[config.mk]
export PLATFORM = asap7
export DESIGN_NAME = vram_frame_reader
export DESIGN_NICKNAME = d
export VERILOG_FILES = /design/src/rtl/vram_reader_pkg.sv /design/src/rtl/reader_skid_fifo.sv /design/src/rtl/vram_frame_reader.sv
export SDC_FILE = /design/constraint.sdc
export NUM_CORES = 1
export LEC_CHECK = 0
export BUFFER_PORTS_ARGS = -buffer_cell BUFx4_ASAP7_75t_R
export CAP_MARGIN = 40
export CORE_MARGIN = 1
export CORE_UTILIZATION = 55
export CORNER = TC
export CTS_BUF_LIST = BUFx4_ASAP7_75t_R BUFx8_ASAP7_75t_R
export DETAILED_ROUTE_END_ITERATION = 10
export GPL_TIMING_DRIVEN = 1
export PLACE_DENSITY = 0.81
export SLEW_MARGIN = 10
export SYNTH_ARGS = -nofsm -noshare
export SYNTH_HDL_FRONTEND = slang
export SYNTH_HIERARCHICAL = 1
export SYNTH_MINIMUM_KEEP_SIZE = 0
export SYNTH_SLANG_ARGS = --single-unit
export TNS_END_PERCENT = 20
[constraint.sdc]
# times in ps, capacitances in fF
create_clock -name clk -period 1043 [get_ports clk]
set_clock_uncertainty 5 [all_clocks]
set_input_delay 52.15 -clock clk [delete_from_list [all_inputs] [get_ports clk]]
set_output_delay 52.15 -clock clk [all_outputs]
set_load 3 [all_outputs]
[src/rtl/vram_reader_pkg.sv]
// rtl/vram_reader_pkg.sv - shared types and sizing helpers for the VRAM frame reader
package vram_reader_pkg;

  // Widest pixel a beat can carry; narrower pixels are zero-extended into it.
  localparam int PIX_MAX_W = 32;

  typedef enum logic [1:0] {
    IDLE,
    ISSUE,
    DRAIN,
    DONE
  } state_t;

  typedef struct packed {
    logic [PIX_MAX_W-1:0] data;
    logic                 eol;
    logic                 eof;
  } pix_beat_t;

  localparam int BEAT_W = $bits(pix_beat_t);

  // One slot per read in flight plus two so a full-rate stream never starves.
  function automatic int fifo_depth(input int read_latency);
    return read_latency + 2;
  endfunction

  function automatic int clog2_min1(input int n);
    return (n > 1) ? $clog2(n) : 1;
  endfunction

endpackage

[src/rtl/reader_skid_fifo.sv]
// rtl/reader_skid_fifo.sv - synchronous FIFO of pixel beats with occupancy count
// Simultaneous push and pop are legal and leave the count unchanged.
module reader_skid_fifo
  import vram_reader_pkg::*;
#(
  parameter int DEPTH = 3,
  parameter int CNT_W = 2
) (
  input  logic              i_clk,
  input  logic              i_reset,
  input  logic              i_push,
  input  logic [BEAT_W-1:0] i_beat,
  input  logic              i_pop,
  output logic [BEAT_W-1:0] o_head,
  output logic              o_empty,
  output logic [CNT_W-1:0]  o_count
);

  localparam int PTR_W = clog2_min1(DEPTH);
  localparam logic [PTR_W-1:0] PTR_LAST = PTR_W'(DEPTH - 1);

  pix_beat_t        r_mem [DEPTH];
  logic [PTR_W-1:0] r_wr_ptr;
  logic [PTR_W-1:0] r_rd_ptr;
  logic [CNT_W-1:0] r_count;
  logic             w_do_push;
  logic             w_do_pop;

  assign w_do_pop  = i_pop && (r_count != '0);
  assign w_do_push = i_push && ((r_count != CNT_W'(DEPTH)) || w_do_pop);

  always_ff @(posedge i_clk) begin
    if (w_do_push) begin
      r_mem[r_wr_ptr] <= pix_beat_t'(i_beat);
    end
  end

  always_ff @(posedge i_clk) begin
    if (i_reset) begin
      r_wr_ptr <= '0;
      r_rd_ptr <= '0;
      r_count  <= '0;
    end else begin
      if (w_do_push) begin
        r_wr_ptr <= (r_wr_ptr == PTR_LAST) ? '0 : r_wr_ptr + PTR_W'(1);
      end
      if (w_do_pop) begin
        r_rd_ptr <= (r_rd_ptr == PTR_LAST) ? '0 : r_rd_ptr + PTR_W'(1);
      end
      case ({w_do_push, w_do_pop})
        2'b10:   r_count <= r_count + CNT_W'(1);
        2'b01:   r_count <= r_count - CNT_W'(1);
        default: r_count <= r_count;
      endcase
    end
  end

  assign o_head  = r_mem[r_rd_ptr];
  assign o_empty = (r_count == '0);
  assign o_count = r_count;

endmodule

[src/rtl/vram_frame_reader.sv]
// rtl/vram_frame_reader.sv - streams one VRAM frame in raster order over valid/ready
// Optional frame_sum checksum port enabled by defining VRAM_READER_CHECKSUM_EN.
module vram_frame_reader
  import vram_reader_pkg::*;
#(
  parameter int ADDR_W       = 32,
  parameter int DATA_W       = 8,
  parameter int FRAME_W      = 256,
  parameter int FRAME_H      = 256,
  parameter int NUM_BUFS     = 2,
  parameter int READ_LATENCY = 1
) (
  input  logic                             clk,
  input  logic                             reset,
  input  logic                             start,
  input  logic [clog2_min1(NUM_BUFS)-1:0]  buf_sel,
  output logic                             mem_rd,
  output logic [ADDR_W-1:0]                mem_addr,
  input  logic [DATA_W-1:0]                mem_rdata,
  output logic                             pix_valid,
  input  logic                             pix_ready,
  output logic [DATA_W-1:0]                pix_data,
  output logic                             pix_eol,
  output logic                             pix_eof,
  output logic                             busy,
  output logic                             done
`ifdef VRAM_READER_CHECKSUM_EN
  ,
  output logic [31:0]                      frame_sum
`endif
);

  localparam int BUF_W = clog2_min1(NUM_BUFS);
  localparam int X_W   = clog2_min1(FRAME_W);
  localparam int Y_W   = clog2_min1(FRAME_H);
  localparam int DEPTH = fifo_depth(READ_LATENCY);
  localparam int CNT_W = clog2_min1(DEPTH + 1);
  localparam logic [ADDR_W-1:0] FRAME_PIX = ADDR_W'(FRAME_W * FRAME_H);
  localparam logic [X_W-1:0]    X_LAST    = X_W'(FRAME_W - 1);
  localparam logic [Y_W-1:0]    Y_LAST    = Y_W'(FRAME_H - 1);

  state_t                  r_state;
  state_t                  w_state_nxt;
  logic [BUF_W-1:0]        r_buf;
  logic [X_W-1:0]          r_x;
  logic [Y_W-1:0]          r_y;
  logic [ADDR_W-1:0]       r_idx;
  logic [READ_LATENCY-1:0] r_tag_v;
  logic [READ_LATENCY-1:0] r_tag_eol;
  logic [READ_LATENCY-1:0] r_tag_eof;
  logic [CNT_W-1:0]        r_inflight;

  logic [BUF_W-1:0]        w_cur_buf;
  logic [X_W-1:0]          w_cur_x;
  logic [Y_W-1:0]          w_cur_y;
  logic [ADDR_W-1:0]       w_cur_idx;
  logic                    w_cur_eol;
  logic                    w_cur_eof;
  logic                    w_start_ok;
  logic                    w_credit;
  logic                    w_issue;
  logic                    w_ret;
  logic                    w_pop;
  logic [BEAT_W-1:0]       w_push_beat;
  logic [BEAT_W-1:0]       w_fifo_head;
  logic                    w_fifo_empty;
  logic [CNT_W-1:0]        w_fifo_count;
  pix_beat_t               w_head;

  // The first read goes out in the start cycle itself, so the counters are
  // taken as zero and buf_sel is used directly while still in IDLE.
  always_comb begin
    w_cur_buf = r_buf;
    w_cur_x   = r_x;
    w_cur_y   = r_y;
    w_cur_idx = r_idx;
    if (r_state == IDLE) begin
      w_cur_buf = buf_sel;
      w_cur_x   = '0;
      w_cur_y   = '0;
      w_cur_idx = '0;
    end
  end

  assign w_cur_eol  = (w_cur_x == X_LAST);
  assign w_cur_eof  = w_cur_eol && (w_cur_y == Y_LAST);
  assign w_start_ok = (r_state == IDLE) && start;
  assign w_credit   = ({1'b0, r_inflight} + {1'b0, w_fifo_count}) < (CNT_W + 1)'(DEPTH);
  assign w_issue    = w_credit && (w_start_ok || (r_state == ISSUE));

  assign mem_rd   = w_issue;
  assign mem_addr = w_issue ? (ADDR_W'(w_cur_buf) * FRAME_PIX + w_cur_idx) : '0;

  always_comb begin
    w_state_nxt = r_state;
    busy        = 1'b0;
    done        = 1'b0;
    case (r_state)
      IDLE: begin
        if (start) begin
          w_state_nxt = w_cur_eof ? DRAIN : ISSUE;
        end
      end
      ISSUE: begin
        busy = 1'b1;
        if (w_issue && w_cur_eof) begin
          w_state_nxt = DRAIN;
        end
      end
      DRAIN: begin
        busy = 1'b1;
        if ((r_inflight == '0) &&
            ((w_fifo_count == '0) || ((w_fifo_count == CNT_W'(1)) && w_pop))) begin
          w_state_nxt = DONE;
        end
      end
      DONE: begin
        done        = 1'b1;
        w_state_nxt = IDLE;
      end
      default: w_state_nxt = IDLE;
    endcase
  end

  always_ff @(posedge clk) begin
    if (reset) begin
      r_state    <= IDLE;
      r_buf      <= '0;
      r_x        <= '0;
      r_y        <= '0;
      r_idx      <= '0;
      r_tag_v    <= '0;
      r_tag_eol  <= '0;
      r_tag_eof  <= '0;
      r_inflight <= '0;
    end else begin
      r_state <= w_state_nxt;
      if (w_start_ok) begin
        r_buf <= buf_sel;
      end
      if (w_issue) begin
        r_x   <= w_cur_eol ? '0 : w_cur_x + X_W'(1);
        r_y   <= w_cur_eol ? w_cur_y + Y_W'(1) : w_cur_y;
        r_idx <= w_cur_idx + ADDR_W'(1);
      end
      r_tag_v[0]   <= w_issue;
      r_tag_eol[0] <= w_issue && w_cur_eol;
      r_tag_eof[0] <= w_issue && w_cur_eof;
      for (int i = 1; i < READ_LATENCY; i++) begin
        r_tag_v[i]   <= r_tag_v[i-1];
        r_tag_eol[i] <= r_tag_eol[i-1];
        r_tag_eof[i] <= r_tag_eof[i-1];
      end
      r_inflight <= r_inflight + CNT_W'(w_issue) - CNT_W'(w_ret);
    end
  end

  assign w_ret       = r_tag_v[READ_LATENCY-1];
  assign w_push_beat = {PIX_MAX_W'(mem_rdata), r_tag_eol[READ_LATENCY-1], r_tag_eof[READ_LATENCY-1]};

  reader_skid_fifo #(
    .DEPTH (DEPTH),
    .CNT_W (CNT_W)
  ) u_fifo (
    .i_clk   (clk),
    .i_reset (reset),
    .i_push  (w_ret),
    .i_beat  (w_push_beat),
    .i_pop   (w_pop),
    .o_head  (w_fifo_head),
    .o_empty (w_fifo_empty),
    .o_count (w_fifo_count)
  );

  // Outputs are forced to zero while empty so reset leaves every port at 0.
  assign w_head    = pix_beat_t'(w_fifo_head);
  assign pix_valid = !w_fifo_empty;
  assign w_pop     = pix_valid && pix_ready;
  assign pix_data  = pix_valid ? DATA_W'(w_head.data) : '0;
  assign pix_eol   = pix_valid && w_head.eol;
  assign pix_eof   = pix_valid && w_head.eof;

`ifdef VRAM_READER_CHECKSUM_EN
  logic [31:0] r_sum;

  always_ff @(posedge clk) begin
    if (reset || w_start_ok) begin
      r_sum <= '0;
    end else if (w_pop) begin
      r_sum <= r_sum + 32'(pix_data);
    end
  end

  assign frame_sum = r_sum;
`endif

endmodule

==> reports/metrics.csv, run 1 <==
stage;metric;value;unit
sta;hold_viol;0;
clock_tree;clock-sinks;94;
setup_path;slowest_delay;97;ps
routing;firstDrtPassIters;4;
status;status;finished, final reports clean;
synth;yosysWarnings;33;
placed_design;place_ws;529;ps
final_layout;fin_util;0.600;
power_and_ir_drop;netSwitchingFraction;0.341;
final_layout;nNetsFinal;678;
sta;tns;0;ps
sta;whs;6.87;ps
power_and_ir_drop;p_leak;0.0818;uW
sta;period_needed;602;ps
clock_tree;post_cts_resized;0;
placed_design;postPlaceCellArea;84.6;um2
clock_tree;hold_buffers;0;
power_and_ir_drop;irDropWorstVdd;1.09;mV
die;fp.dieH;14.2;um
power_and_ir_drop;pwr-share-seq;0.504;
clock_tree;cts_max_level;3;
power_and_ir_drop;switchingPower;107;uW
clock_tree;cts_setup_buffers;0;
synth;synth_area;81.8;um2
setup_path;cp_cell_sequence;INVx1 -> OR5x1 -> OA21x2 -> AND2x4 -> INVx1 -> OA211x2 -> BUFx4;
clock_tree;clockRootBuffer;BUFx4;
sta;slew_violations;0;
die;dieWidth;14.2;um
clock_tree;numCtsBuffers;9;
routing;drt_iter0_drc;104;
setup_path;worstSetupEndpointType;output port;
die;die_area;201;um2
power_and_ir_drop;power.density;3620;nW/um2
setup_path;path_max_fanout;47;
sta;worstMarginPinSlew;213;ps
routing;drt-total-wl;1.42;mm
final_layout;multi_input_area;46.8;um2
routing;wl_per_cell;1.88;um
final_layout;final_cell_area;86.6;um2
worst_hold_path;hold_class;input port to register;
job;cap_violations;0;
setup_path;cp-start-kind;register;
global_route;gr-total-overflow;0;
clock_tree;cts_tree;built;
die;io_pins;59;
final_layout;n_fill_cell;751;
die;fp.coreArea;144;um2
power_and_ir_drop;clkPwrFrac;0.181;
final_layout;diodes;0;
setup_path;arrival;545;ps
final_layout;register_area;27.4;um2
global_route;grt_max_degree;48;
power_and_ir_drop;p_comb_frac;0.315;
setup_path;crit_slowest_cell;OA21x2;
sta;slew_headroom;0.336;
routing;drc_errors;0;
clock_tree;cts_max_path_buffers;2;
placed_design;io_buffers;58;
routing;route.vias.total;5609;
routing;via_per_inst;7.40;
final_layout;drive_above_1_share;0.333;
clock_tree;clk_pin_slew;30;ps
final_layout;synthToLayoutAreaGrowth;5.88;%
clock_tree;clk_latency;66;ps
global_route;first_global_vias;5049;
die;rows;44;
placed_design;dp_hpwl;995;um
global_route;grt_first_pass_wirelength;2.30;mm
sta;rsz0062_at_grt;false;
routing;detail-route-antenna-nets;0;
placed_design;routabilityCongestion;0.570;
sta;setup_viol;0;
power_and_ir_drop;internal_power;206;uW
sta;fin_crit_sh;0.577;
die;start_util;0.567;
synth;synthCells;651;
synth;avgSynthCellArea;0.126;um2
sta;fin_ws;441;ps
setup_path;path_class;register to output port;
sta;fmax;1660;MHz
setup_path;required;986;ps
global_route;track_usage;0.0867;
setup_path;crit_top_cell;INVx1;
-- placed cells by master (no fill, tap or decap), types with 2 or more instances in the layout --
| master | count |
|---|---|
| DFFHQNx1 | 94 |
| NOR2x1 | 90 |
| BUFx4 | 67 |
| AND2x2 | 52 |
| AO21x1 | 46 |
| INVx1 | 42 |
| OR3x1 | 33 |
| OA21x2 | 28 |
| OR4x1 | 27 |
| AND3x1 | 26 |
| XNOR2x2 | 22 |
| NAND2x1 | 20 |
| OR5x1 | 19 |
| OAI21x1 | 15 |
| OR2x2 | 13 |
| OA211x2 | 13 |
| AOI21x1 | 9 |
| XOR2x2 | 8 |
| AOI211x1 | 7 |
| NOR3x1 | 5 |
| AND4x1 | 5 |
| OAI22x1 | 4 |
| AO21x2 | 4 |
| XNOR2x1 | 3 |
| AO211x2 | 2 |
| OR3x2 | 2 |
| INVx5 | 2 |
| INVx2 | 2 |
| INVx3 | 2 |
| BUFx6f | 2 |
-- stage by stage --
| step | cells | power [uW] |
|---|---|---|
| 6_report | 758 | 313 |
| 5_1_grt | 758 | 323 |
| 4_1_cts | 756 | 314 |
| 3_5_place_dp | 740 | 261 |
| 3_3_place_gp | 740 | 259 |
| 2_1_floorplan | 650 | 258 |
-- critical path: cells and delay by family (launching register included) --
kind / cells / cell delay, ps
compound gates: 2 / 158
buf+inv: 3 / 118
flops: 1 / 93
simple gates: 2 / 87
-- cell type report --
type | instances | area share
multi-input cells | 457 | 0.540
inverters | 42 | 0.0212
clock inverters | 7 | 0.00909
repair buffers | 61 | 0.0727
flip-flops and latches | 94 | 0.317
clock buffers | 9 | 0.0106
well taps | 88 | 0.0296
-- power groups by stage --
stage / combinational, uW / clock, uW / sequential, uW
after floorplan: 97.3 / 0 / 161
after global placement: 96.5 / 0 / 162
after detailed placement: 97.9 / 0 / 163
after CTS: 98.4 / 57.3 / 158
after global routing: 104 / 60.2 / 160
final: 98.6 / 56.7 / 158
-- state kept, by name (all words and copies together), names as in the netlist, named ones only --
| name | cells |
|---|---|
| r_tag_v | 1 |
| r_buf | 1 |
| r_x | 8 |
| u_fifo/r_mem | 30 |
| u_fifo/o_count | 2 |
| r_state | 2 |
| r_tag_eof | 1 |
| r_tag_eol | 1 |
| r_inflight | 2 |
| u_fifo/r_wr_ptr | 2 |
| u_fifo/r_rd_ptr | 2 |
| r_y | 8 |
| r_idx | 32 |
-- per-layer routing --
layer | vias to the layer above | track usage | wire length (um)
M1 | 2226 | - | -
M2 | 2986 | 0.200 | 534
M3 | 349 | 0.173 | 705
M4 | 48 | 0.0243 | 141
M5 | 0 | 0.0232 | 42
M6 | 0 | 0 | 0
M7 | - | 0 | 0
-- worst paths after layout --
| check | from | endpoint | slack, ps | cells past startpoint |
|---|---|---|---|---|
| min reg2reg | u_fifo/o_count[1]$_SDFFE_PP0P_ | u_fifo/o_count[0]$_SDFFE_PP0P_ | 54 | 1 |
| max reg2reg | r_state[1]$_SDFFE_PP0P_ | r_idx[4]$_SDFFE_PP0P_ | 591 | 7 |
| max | r_state[1]$_SDFFE_PP0P_ | mem_addr[24] | 441 | 7 |
| min | mem_rdata[7] | u_fifo/r_mem[2][9]$_DFFE_PP_ | 7 | 2 |
No activity file was read; power rests on OpenSTA's default activity.
==> inputs of run 2 (changes only) <==
- PLACE_DENSITY: 0.81 -> 0.84
- clock period: 1043 -> 550 ps (I/O delays scaled with it)
==> run 2 against run 1 <==
  * Critical endpoint is now mem_addr[31]
  * Cell count up 3.6%
  * Hold slack worse by 3.3 ps
  * Combinational power is 95% higher
  * Via count increased by 1.9%
  * Wire length up 4.0%
  * Core utilization rose by 1.4 points
  * Global-route usage increased by 0.57 points
  * First-iteration DRC count increased by 82%
  * Non-clock buffer count grew 27
==> reports/metrics.csv, run 2 (synthesis gave the netlist of run 1 again) <==
stage;metric;value;unit;change
setup_path;crit_top_cell;OR4x1;;was INVx1
final_layout;largest_register_ffs;32;;unchanged
routing;drt_iter0_drc;189;;was 104
power_and_ir_drop;p_leak;0.0840;uW;was 0.0818 uW
global_route;first_global_vias;5179;;was 5049
routing;drc_errors;0;;unchanged
global_route;track_usage;0.0924;;was 0.0867
routing;wl_per_cell;1.88;um;about the same
clock_tree;cts_max_path_buffers;2;;unchanged
routing;route.vias.total;5713;;was 5609
setup_path;cp-start-kind;register;;unchanged
die;fp.dieH;14.2;um;unchanged
die;fp.coreArea;144;um2;unchanged
global_route;gr-total-overflow;0;;unchanged
sta;setup_viol;0;;unchanged
clock_tree;clock-sinks;94;;unchanged
final_layout;drive_above_1_share;0.359;;was 0.333
global_route;grt_first_pass_wirelength;2.41;mm;was 2.30 mm
routing;via_per_inst;7.28;;was 7.40
setup_path;slowest_delay;94;ps;was 97 ps
worst_hold_path;hold_path_end;r_inflight[1]$_SDFF_PP0_;;was u_fifo/r_mem[2][9]$_DFFE_PP_
placed_design;postPlaceCellArea;84.8;um2;was 84.6 um2
setup_path;reg2reg_to;r_idx[31]$_SDFFE_PP0P_;;was r_idx[4]$_SDFFE_PP0P_
die;io_pins;59;;unchanged
placed_design;routabilityCongestion;0.528;;was 0.570
global_route;grt_max_degree;47;;was 48
setup_path;r2r_start;r_state[1]$_SDFFE_PP0P_;;unchanged
clock_tree;cts_tree;built;;unchanged
status;status;finished, final reports clean;;unchanged
sta;slew_headroom;0.396;;was 0.336
routing;detail-route-antenna-nets;0;;unchanged
clock_tree;clk_pin_slew;27;ps;was 30 ps
setup_path;crit_slowest_cell;DFFHQNx1;;was OA21x2
clock_tree;numCtsBuffers;9;;unchanged
placed_design;dp_hpwl;1.03;mm;was 995 um
setup_path;path_max_fanout;23;;was 47
setup_path;r2r_setup_slack;115;ps;was 591 ps
sta;fmax;1900;MHz;
placed_design;io_buffers;58;;unchanged
die;dieWidth;14.2;um;unchanged
final_layout;stdcell_count;785;;was 758
placed_design;place_inst;742;;was 740
job;cap_violations;0;;unchanged
final_layout;fin_util;0.613;;was 0.600
sta;worstMarginPinSlew;193;ps;was 213 ps
power_and_ir_drop;power.density;6850;nW/um2;was 3620 nW/um2
setup_path;cp_cell_sequence;AND2x2 -> OR4x1 -> OR4x1 -> OR4x1 -> OR3x1 -> AND3x1 -> BUFx4;;was INVx1 -> OR5x1 -> OA21x2 -> AND2x4 -> INVx1 -> OA211x2 -> BUFx4
final_layout;final_cell_area;88.5;um2;was 86.6 um2
routing;drt-total-wl;1.48;mm;was 1.42 mm
worst_hold_path;hold_class;input port to register;;unchanged
final_layout;final_cell_mix;DFFHQNx1 (94), NOR2x1 (90), BUFx4 (67), AND2x2 (52), AO21x1 (46);;unchanged
final_layout;synthToLayoutAreaGrowth;8.27;%;was 5.88%
final_layout;nNetsFinal;705;;was 678
die;rows;44;;unchanged
clock_tree;clk_latency;66;ps;about the same
die;die_area;201;um2;unchanged
clock_tree;cts_setup_buffers;0;;unchanged
setup_path;path_class;register to output port;;unchanged
final_layout;final_common_cell;DFFHQNx1;;unchanged
setup_path;arrival;493;ps;was 545 ps
routing;firstDrtPassIters;4;;unchanged
setup_path;r2r_cells;6;;was 7
sta;tns;0;ps;unchanged
power_and_ir_drop;irDropWorstVdd;2.49;mV;was 1.09 mV
clock_tree;clockRootBuffer;BUFx4;;unchanged
final_layout;reg.largest.list;r_idx (32), u_fifo/r_mem (30);;unchanged
sta;slew_violations;0;;unchanged
final_layout;diodes;0;;unchanged
clock_tree;cts_max_level;3;;unchanged
setup_path;required;518;ps;was 986 ps
worst_hold_path;hold_depth;3;;was 2
worst_hold_path;hp-start;reset;;was mem_rdata[7]
sta;hold_viol;0;;unchanged
die;start_util;0.567;;unchanged
setup_path;worstSetupEndpointType;output port;;unchanged
sta;period_needed;525;ps;
sta;rsz0062_at_grt;false;;unchanged
final_layout;largest_register;r_idx;;unchanged
sta;fin_crit_sh;0.955;;
[run 2: changes by cell type in the layout (fill, tap and decap cells not counted), sizes merged]
| cell | previous run | this run |
|---|---|---|
| INV | 48 | 47 |
| CKINVDC | 1 | 0 |
| BUF | 70 | 99 |
[run 2: how the worst max path moves through the flow]
| stage | end | from | cells after the start |
|---|---|---|---|
| 6_report | mem_addr[31] | r_state[1]$_SDFFE_PP0P_ | 7 |
| 5_1_grt | mem_addr[31] | r_state[1]$_SDFFE_PP0P_ | 7 |
| 4_1_cts | mem_addr[31] | r_state[1]$_SDFFE_PP0P_ | 7 |
| 3_5_place_dp | mem_addr[31] | r_state[1]$_SDFFE_PP0P_ | 7 |
| 3_3_place_gp | mem_addr[31] | r_state[1]$_SDFFE_PP0P_ | 7 |
| 2_1_floorplan | mem_addr[27] | r_state[1]$_SDFFE_PP0P_ | 8 |
[run 2: cell type report]
type / count / area, um2
multi-input cells: 457 / 46.8
well taps: 88 / 2.57
inverters: 42 / 1.84
fillers: 720 / 55.8
clock inverters: 5 / 0.394
clock buffers: 11 / 1.27
repair buffers: 88 / 8.30
flip-flops and latches: 94 / 27.4
[run 2: timing repair]
item                                    CTS  global route
hold buffers                             20             5
endpoints found under the hold margin    36             7
endpoints found under the setup margin    0             0
gates resized for setup                   0             0
[run 2: metal layers]
| metal | global-route usage | wire length (um) | up-vias |
|---|---|---|---|
| M2 | 0.207 | 552 | 3035 |
| M5 | 0.0280 | 48 | 0 |
| M1 | - | - | 2280 |
| M7 | 0 | 0 | - |
| M4 | 0.0223 | 127 | 57 |
| M6 | 0 | 0 | 0 |
| M3 | 0.191 | 751 | 341 |
[run 2: where the power goes]
part / internal, uW / total, uW / switching [uW]
combinational: 91.8 / 192 / 101
sequential: 267 / 300 / 32.7
clock: 45.5 / 114 / 68.7
total: 404 / 606 / 202
[run 2: worst max-delay path, delay by kind of cell, from the launching register on]
family / cells / cell delay, ps
buf+inv: 1 / 28
flops: 1 / 94
simple gates: 6 / 294
[run 2: stage by stage]
stage | hold WS [ps] | total power [uW] | setup WS, ps
after floorplan | 18.2 | 489 | 187
after global placement | 53.9 | 492 | 112
after detailed placement | 54.6 | 496 | 105
after CTS | 0.105 | 606 | 29.0
after global routing | 0.502 | 625 | 13.7
final | 3.53 | 606 | 24.9
==> inputs of run 3 (changes only) <==
==> constraint.sdc (replaced) <==
# times in ps, capacitances in fF
create_clock -name clk -period 550 [get_ports clk]
set_clock_uncertainty 5 [all_clocks]
set_input_delay 55 -clock clk [delete_from_list [all_inputs] [get_ports clk]]
set_output_delay 55 -clock clk [all_outputs]
set_load 3 [all_outputs]
==> run 3 against run 2 <==
  * Maximum frequency is 0.11% lower
  * Die area stayed put
  * Wire length is 1.8% lower
  * Sequential cell count stayed put
  * Critical path type unchanged
  * Hold slack better by 8.0 ps
  * Setup slack worse by 0.58 ps
  * Clock power is 4% lower
==> reports/metrics.csv, run 3 (synthesis gave the netlist of run 1 again) <==
stage;metric;value;unit;change
status;status;finished, final reports clean;;unchanged
setup_path;reg2reg_to;r_idx[31]$_SDFFE_PP0P_;;unchanged
clock_tree;cts_setup_buffers;0;;unchanged
placed_design;dp_hpwl;1.04;mm;was 1.03 mm
global_route;track_usage;0.0905;;was 0.0924
clock_tree;clk_latency;65;ps;was 66 ps
sta;hold_viol;0;;unchanged
clock_tree;cts_max_level;3;;unchanged
sta;setup_viol;0;;unchanged
clock_tree;hold_buffers;0;;was 20
worst_hold_path;hp-start;mem_rdata[0];;was reset
final_layout;synthToLayoutAreaGrowth;6.03;%;was 8.27%
sta;slew_violations;0;;unchanged
die;rows;44;;unchanged
final_layout;largest_register;r_idx;;unchanged
power_and_ir_drop;p_leak;0.0823;uW;was 0.0840 uW
placed_design;io_buffers;58;;unchanged
final_layout;final_cell_area;86.7;um2;was 88.5 um2
global_route;grt_first_pass_wirelength;2.38;mm;was 2.41 mm
setup_path;r2r_setup_slack;124;ps;was 115 ps
routing;wl_m4;130;um;was 127 um
worst_hold_path;hold_path_end;u_fifo/r_mem[0][2]$_DFFE_PP_;;was r_inflight[1]$_SDFF_PP0_
setup_path;r2r_cells;7;;was 6
worst_hold_path;hold_class;input port to register;;unchanged
die;die_area;201;um2;unchanged
global_route;first_global_vias;5197;;was 5179
routing;drc_errors;0;;unchanged
final_layout;final_cell_mix;DFFHQNx1 (93), NOR2x1 (90), BUFx4 (69), AND2x2 (52), AO21x1 (46);;was DFFHQNx1 (94), NOR2x1 (90), BUFx4 (67), AND2x2 (52), AO21x1 (46)
clock_tree;clock-sinks;94;;unchanged
worst_hold_path;hold_depth;2;;was 3
routing;m3_length;748;um;was 751 um
sta;rsz0062_at_grt;false;;unchanged
sta;fmax;1900;MHz;about the same
final_layout;largest_register_ffs;32;;unchanged
setup_path;r2r_start;r_state[1]$_SDFFE_PP0P_;;unchanged
setup_path;required;490;ps;was 518 ps
power_and_ir_drop;power.density;6920;nW/um2;was 6850 nW/um2
routing;route.vias.total;5577;;was 5713
power_and_ir_drop;irDropWorstVdd;2.13;mV;was 2.49 mV
clock_tree;clockRootBuffer;BUFx4;;unchanged
die;dieWidth;14.2;um;unchanged
setup_path;worstSetupEndpointType;output port;;unchanged
setup_path;path_max_fanout;14;;was 23
routing;via_per_inst;7.34;;was 7.28
final_layout;reg.largest.list;r_idx (32), u_fifo/r_mem (30);;unchanged
final_layout;drive_above_1_share;0.336;;was 0.359
die;start_util;0.567;;unchanged
sta;tns;0;ps;unchanged
clock_tree;post_cts_resized;0;;unchanged
final_layout;fin_util;0.601;;was 0.613
final_layout;final_common_cell;DFFHQNx1;;unchanged
clock_tree;clk_pin_slew;27;ps;about the same
global_route;grt_max_degree;47;;unchanged
setup_path;arrival;466;ps;was 493 ps
global_route;gr-total-overflow;0;;unchanged
clock_tree;cts_max_path_buffers;2;;unchanged
power_and_ir_drop;p_total;600;uW;was 606 uW
clock_tree;numCtsBuffers;9;;unchanged
placed_design;routabilityCongestion;0.546;;was 0.528
sta;fin_crit_sh;0.956;;was 0.955
placed_design;postPlaceCellArea;84.9;um2;was 84.8 um2
routing;wl_per_cell;1.91;um;was 1.88 um
clock_tree;cts_tree;built;;unchanged
routing;drt_iter0_drc;167;;was 189
die;fp.dieH;14.2;um;unchanged
die;io_pins;59;;unchanged
sta;slew_headroom;0.389;;was 0.396
setup_path;cp-start-kind;register;;unchanged
final_layout;diodes;0;;unchanged
sta;period_needed;526;ps;was 525 ps
job;cap_violations;0;;unchanged
routing;wl_m2;535;um;was 552 um
routing;detail-route-antenna-nets;0;;unchanged
die;fp.coreArea;144;um2;unchanged
sta;worstMarginPinSlew;195;ps;was 193 ps
final_layout;nNetsFinal;681;;was 705
routing;firstDrtPassIters;5;;was 4
routing;top_layer_used;M5;;unchanged
setup_path;path_class;register to output port;;unchanged
routing;drt-total-wl;1.45;mm;was 1.48 mm
## run 3: where the power goes
part | total [uW] | leakage [uW] | switching (uW) | internal, uW
Sequential | 300 | 0.0210 | 33.5 | 267
Clock | 110 | 0.00183 | 65.5 | 44.5
Combinational | 190 | 0.0595 | 99.3 | 90.5
Total | 600 | 0.0823 | 198 | 402
## run 3: critical path, stage by stage, from the launching register on
cell      delay (ps)
DFFHQNx1          92
AND2x2            61
OR4x1             60
OR4x1             50
OR4x1             55
OR3x1             34
AND3x1            17
BUFx4             28
## run 3: worst max path at each step
| stage | startpoint | endpoint | slack [ps] | depth (start not counted) |
|---|---|---|---|---|
| after floorplan | r_state[1]$_SDFFE_PP0P_ | mem_addr[27] | 160 | 8 |
| after global placement | r_state[0]$_SDFFE_PP0P_ | mem_addr[31] | 94 | 7 |
| after detailed placement | r_state[0]$_SDFFE_PP0P_ | mem_addr[31] | 88 | 7 |
| after CTS | r_state[0]$_SDFFE_PP0P_ | mem_addr[31] | 12 | 7 |
| after global routing | r_state[1]$_SDFFE_PP0P_ | mem_addr[31] | 11 | 7 |
| final | r_state[1]$_SDFFE_PP0P_ | mem_addr[31] | 24 | 7 |
## run 3: through the flow
stage                     setup slack (ps)  hold WS (ps)  std cells
after floorplan                        160          45.7        650
after global placement                94.4          53.8        743
after detailed placement              88.2          55.2        743
after CTS                             12.3          10.1        758
after global routing                  10.8          7.12        760
final                                 24.3          11.6        760
## run 3: layer usage
metal | track usage | up-vias
M1 | - | 2232
M2 | 0.203 | 2980
M3 | 0.187 | 314
M4 | 0.0221 | 51
M5 | 0.0264 | 0
M6 | 0 | 0
M7 | 0 | -
## run 3: area by class of cell
class	instances	area, um2
multi-input combinational	457	46.8
timing repair buffer	64	6.56
clock buffer	12	1.30
fill	712	57.6
inverter	42	1.84
tap	88	2.57
clock inverter	3	0.248
sequential	94	27.4
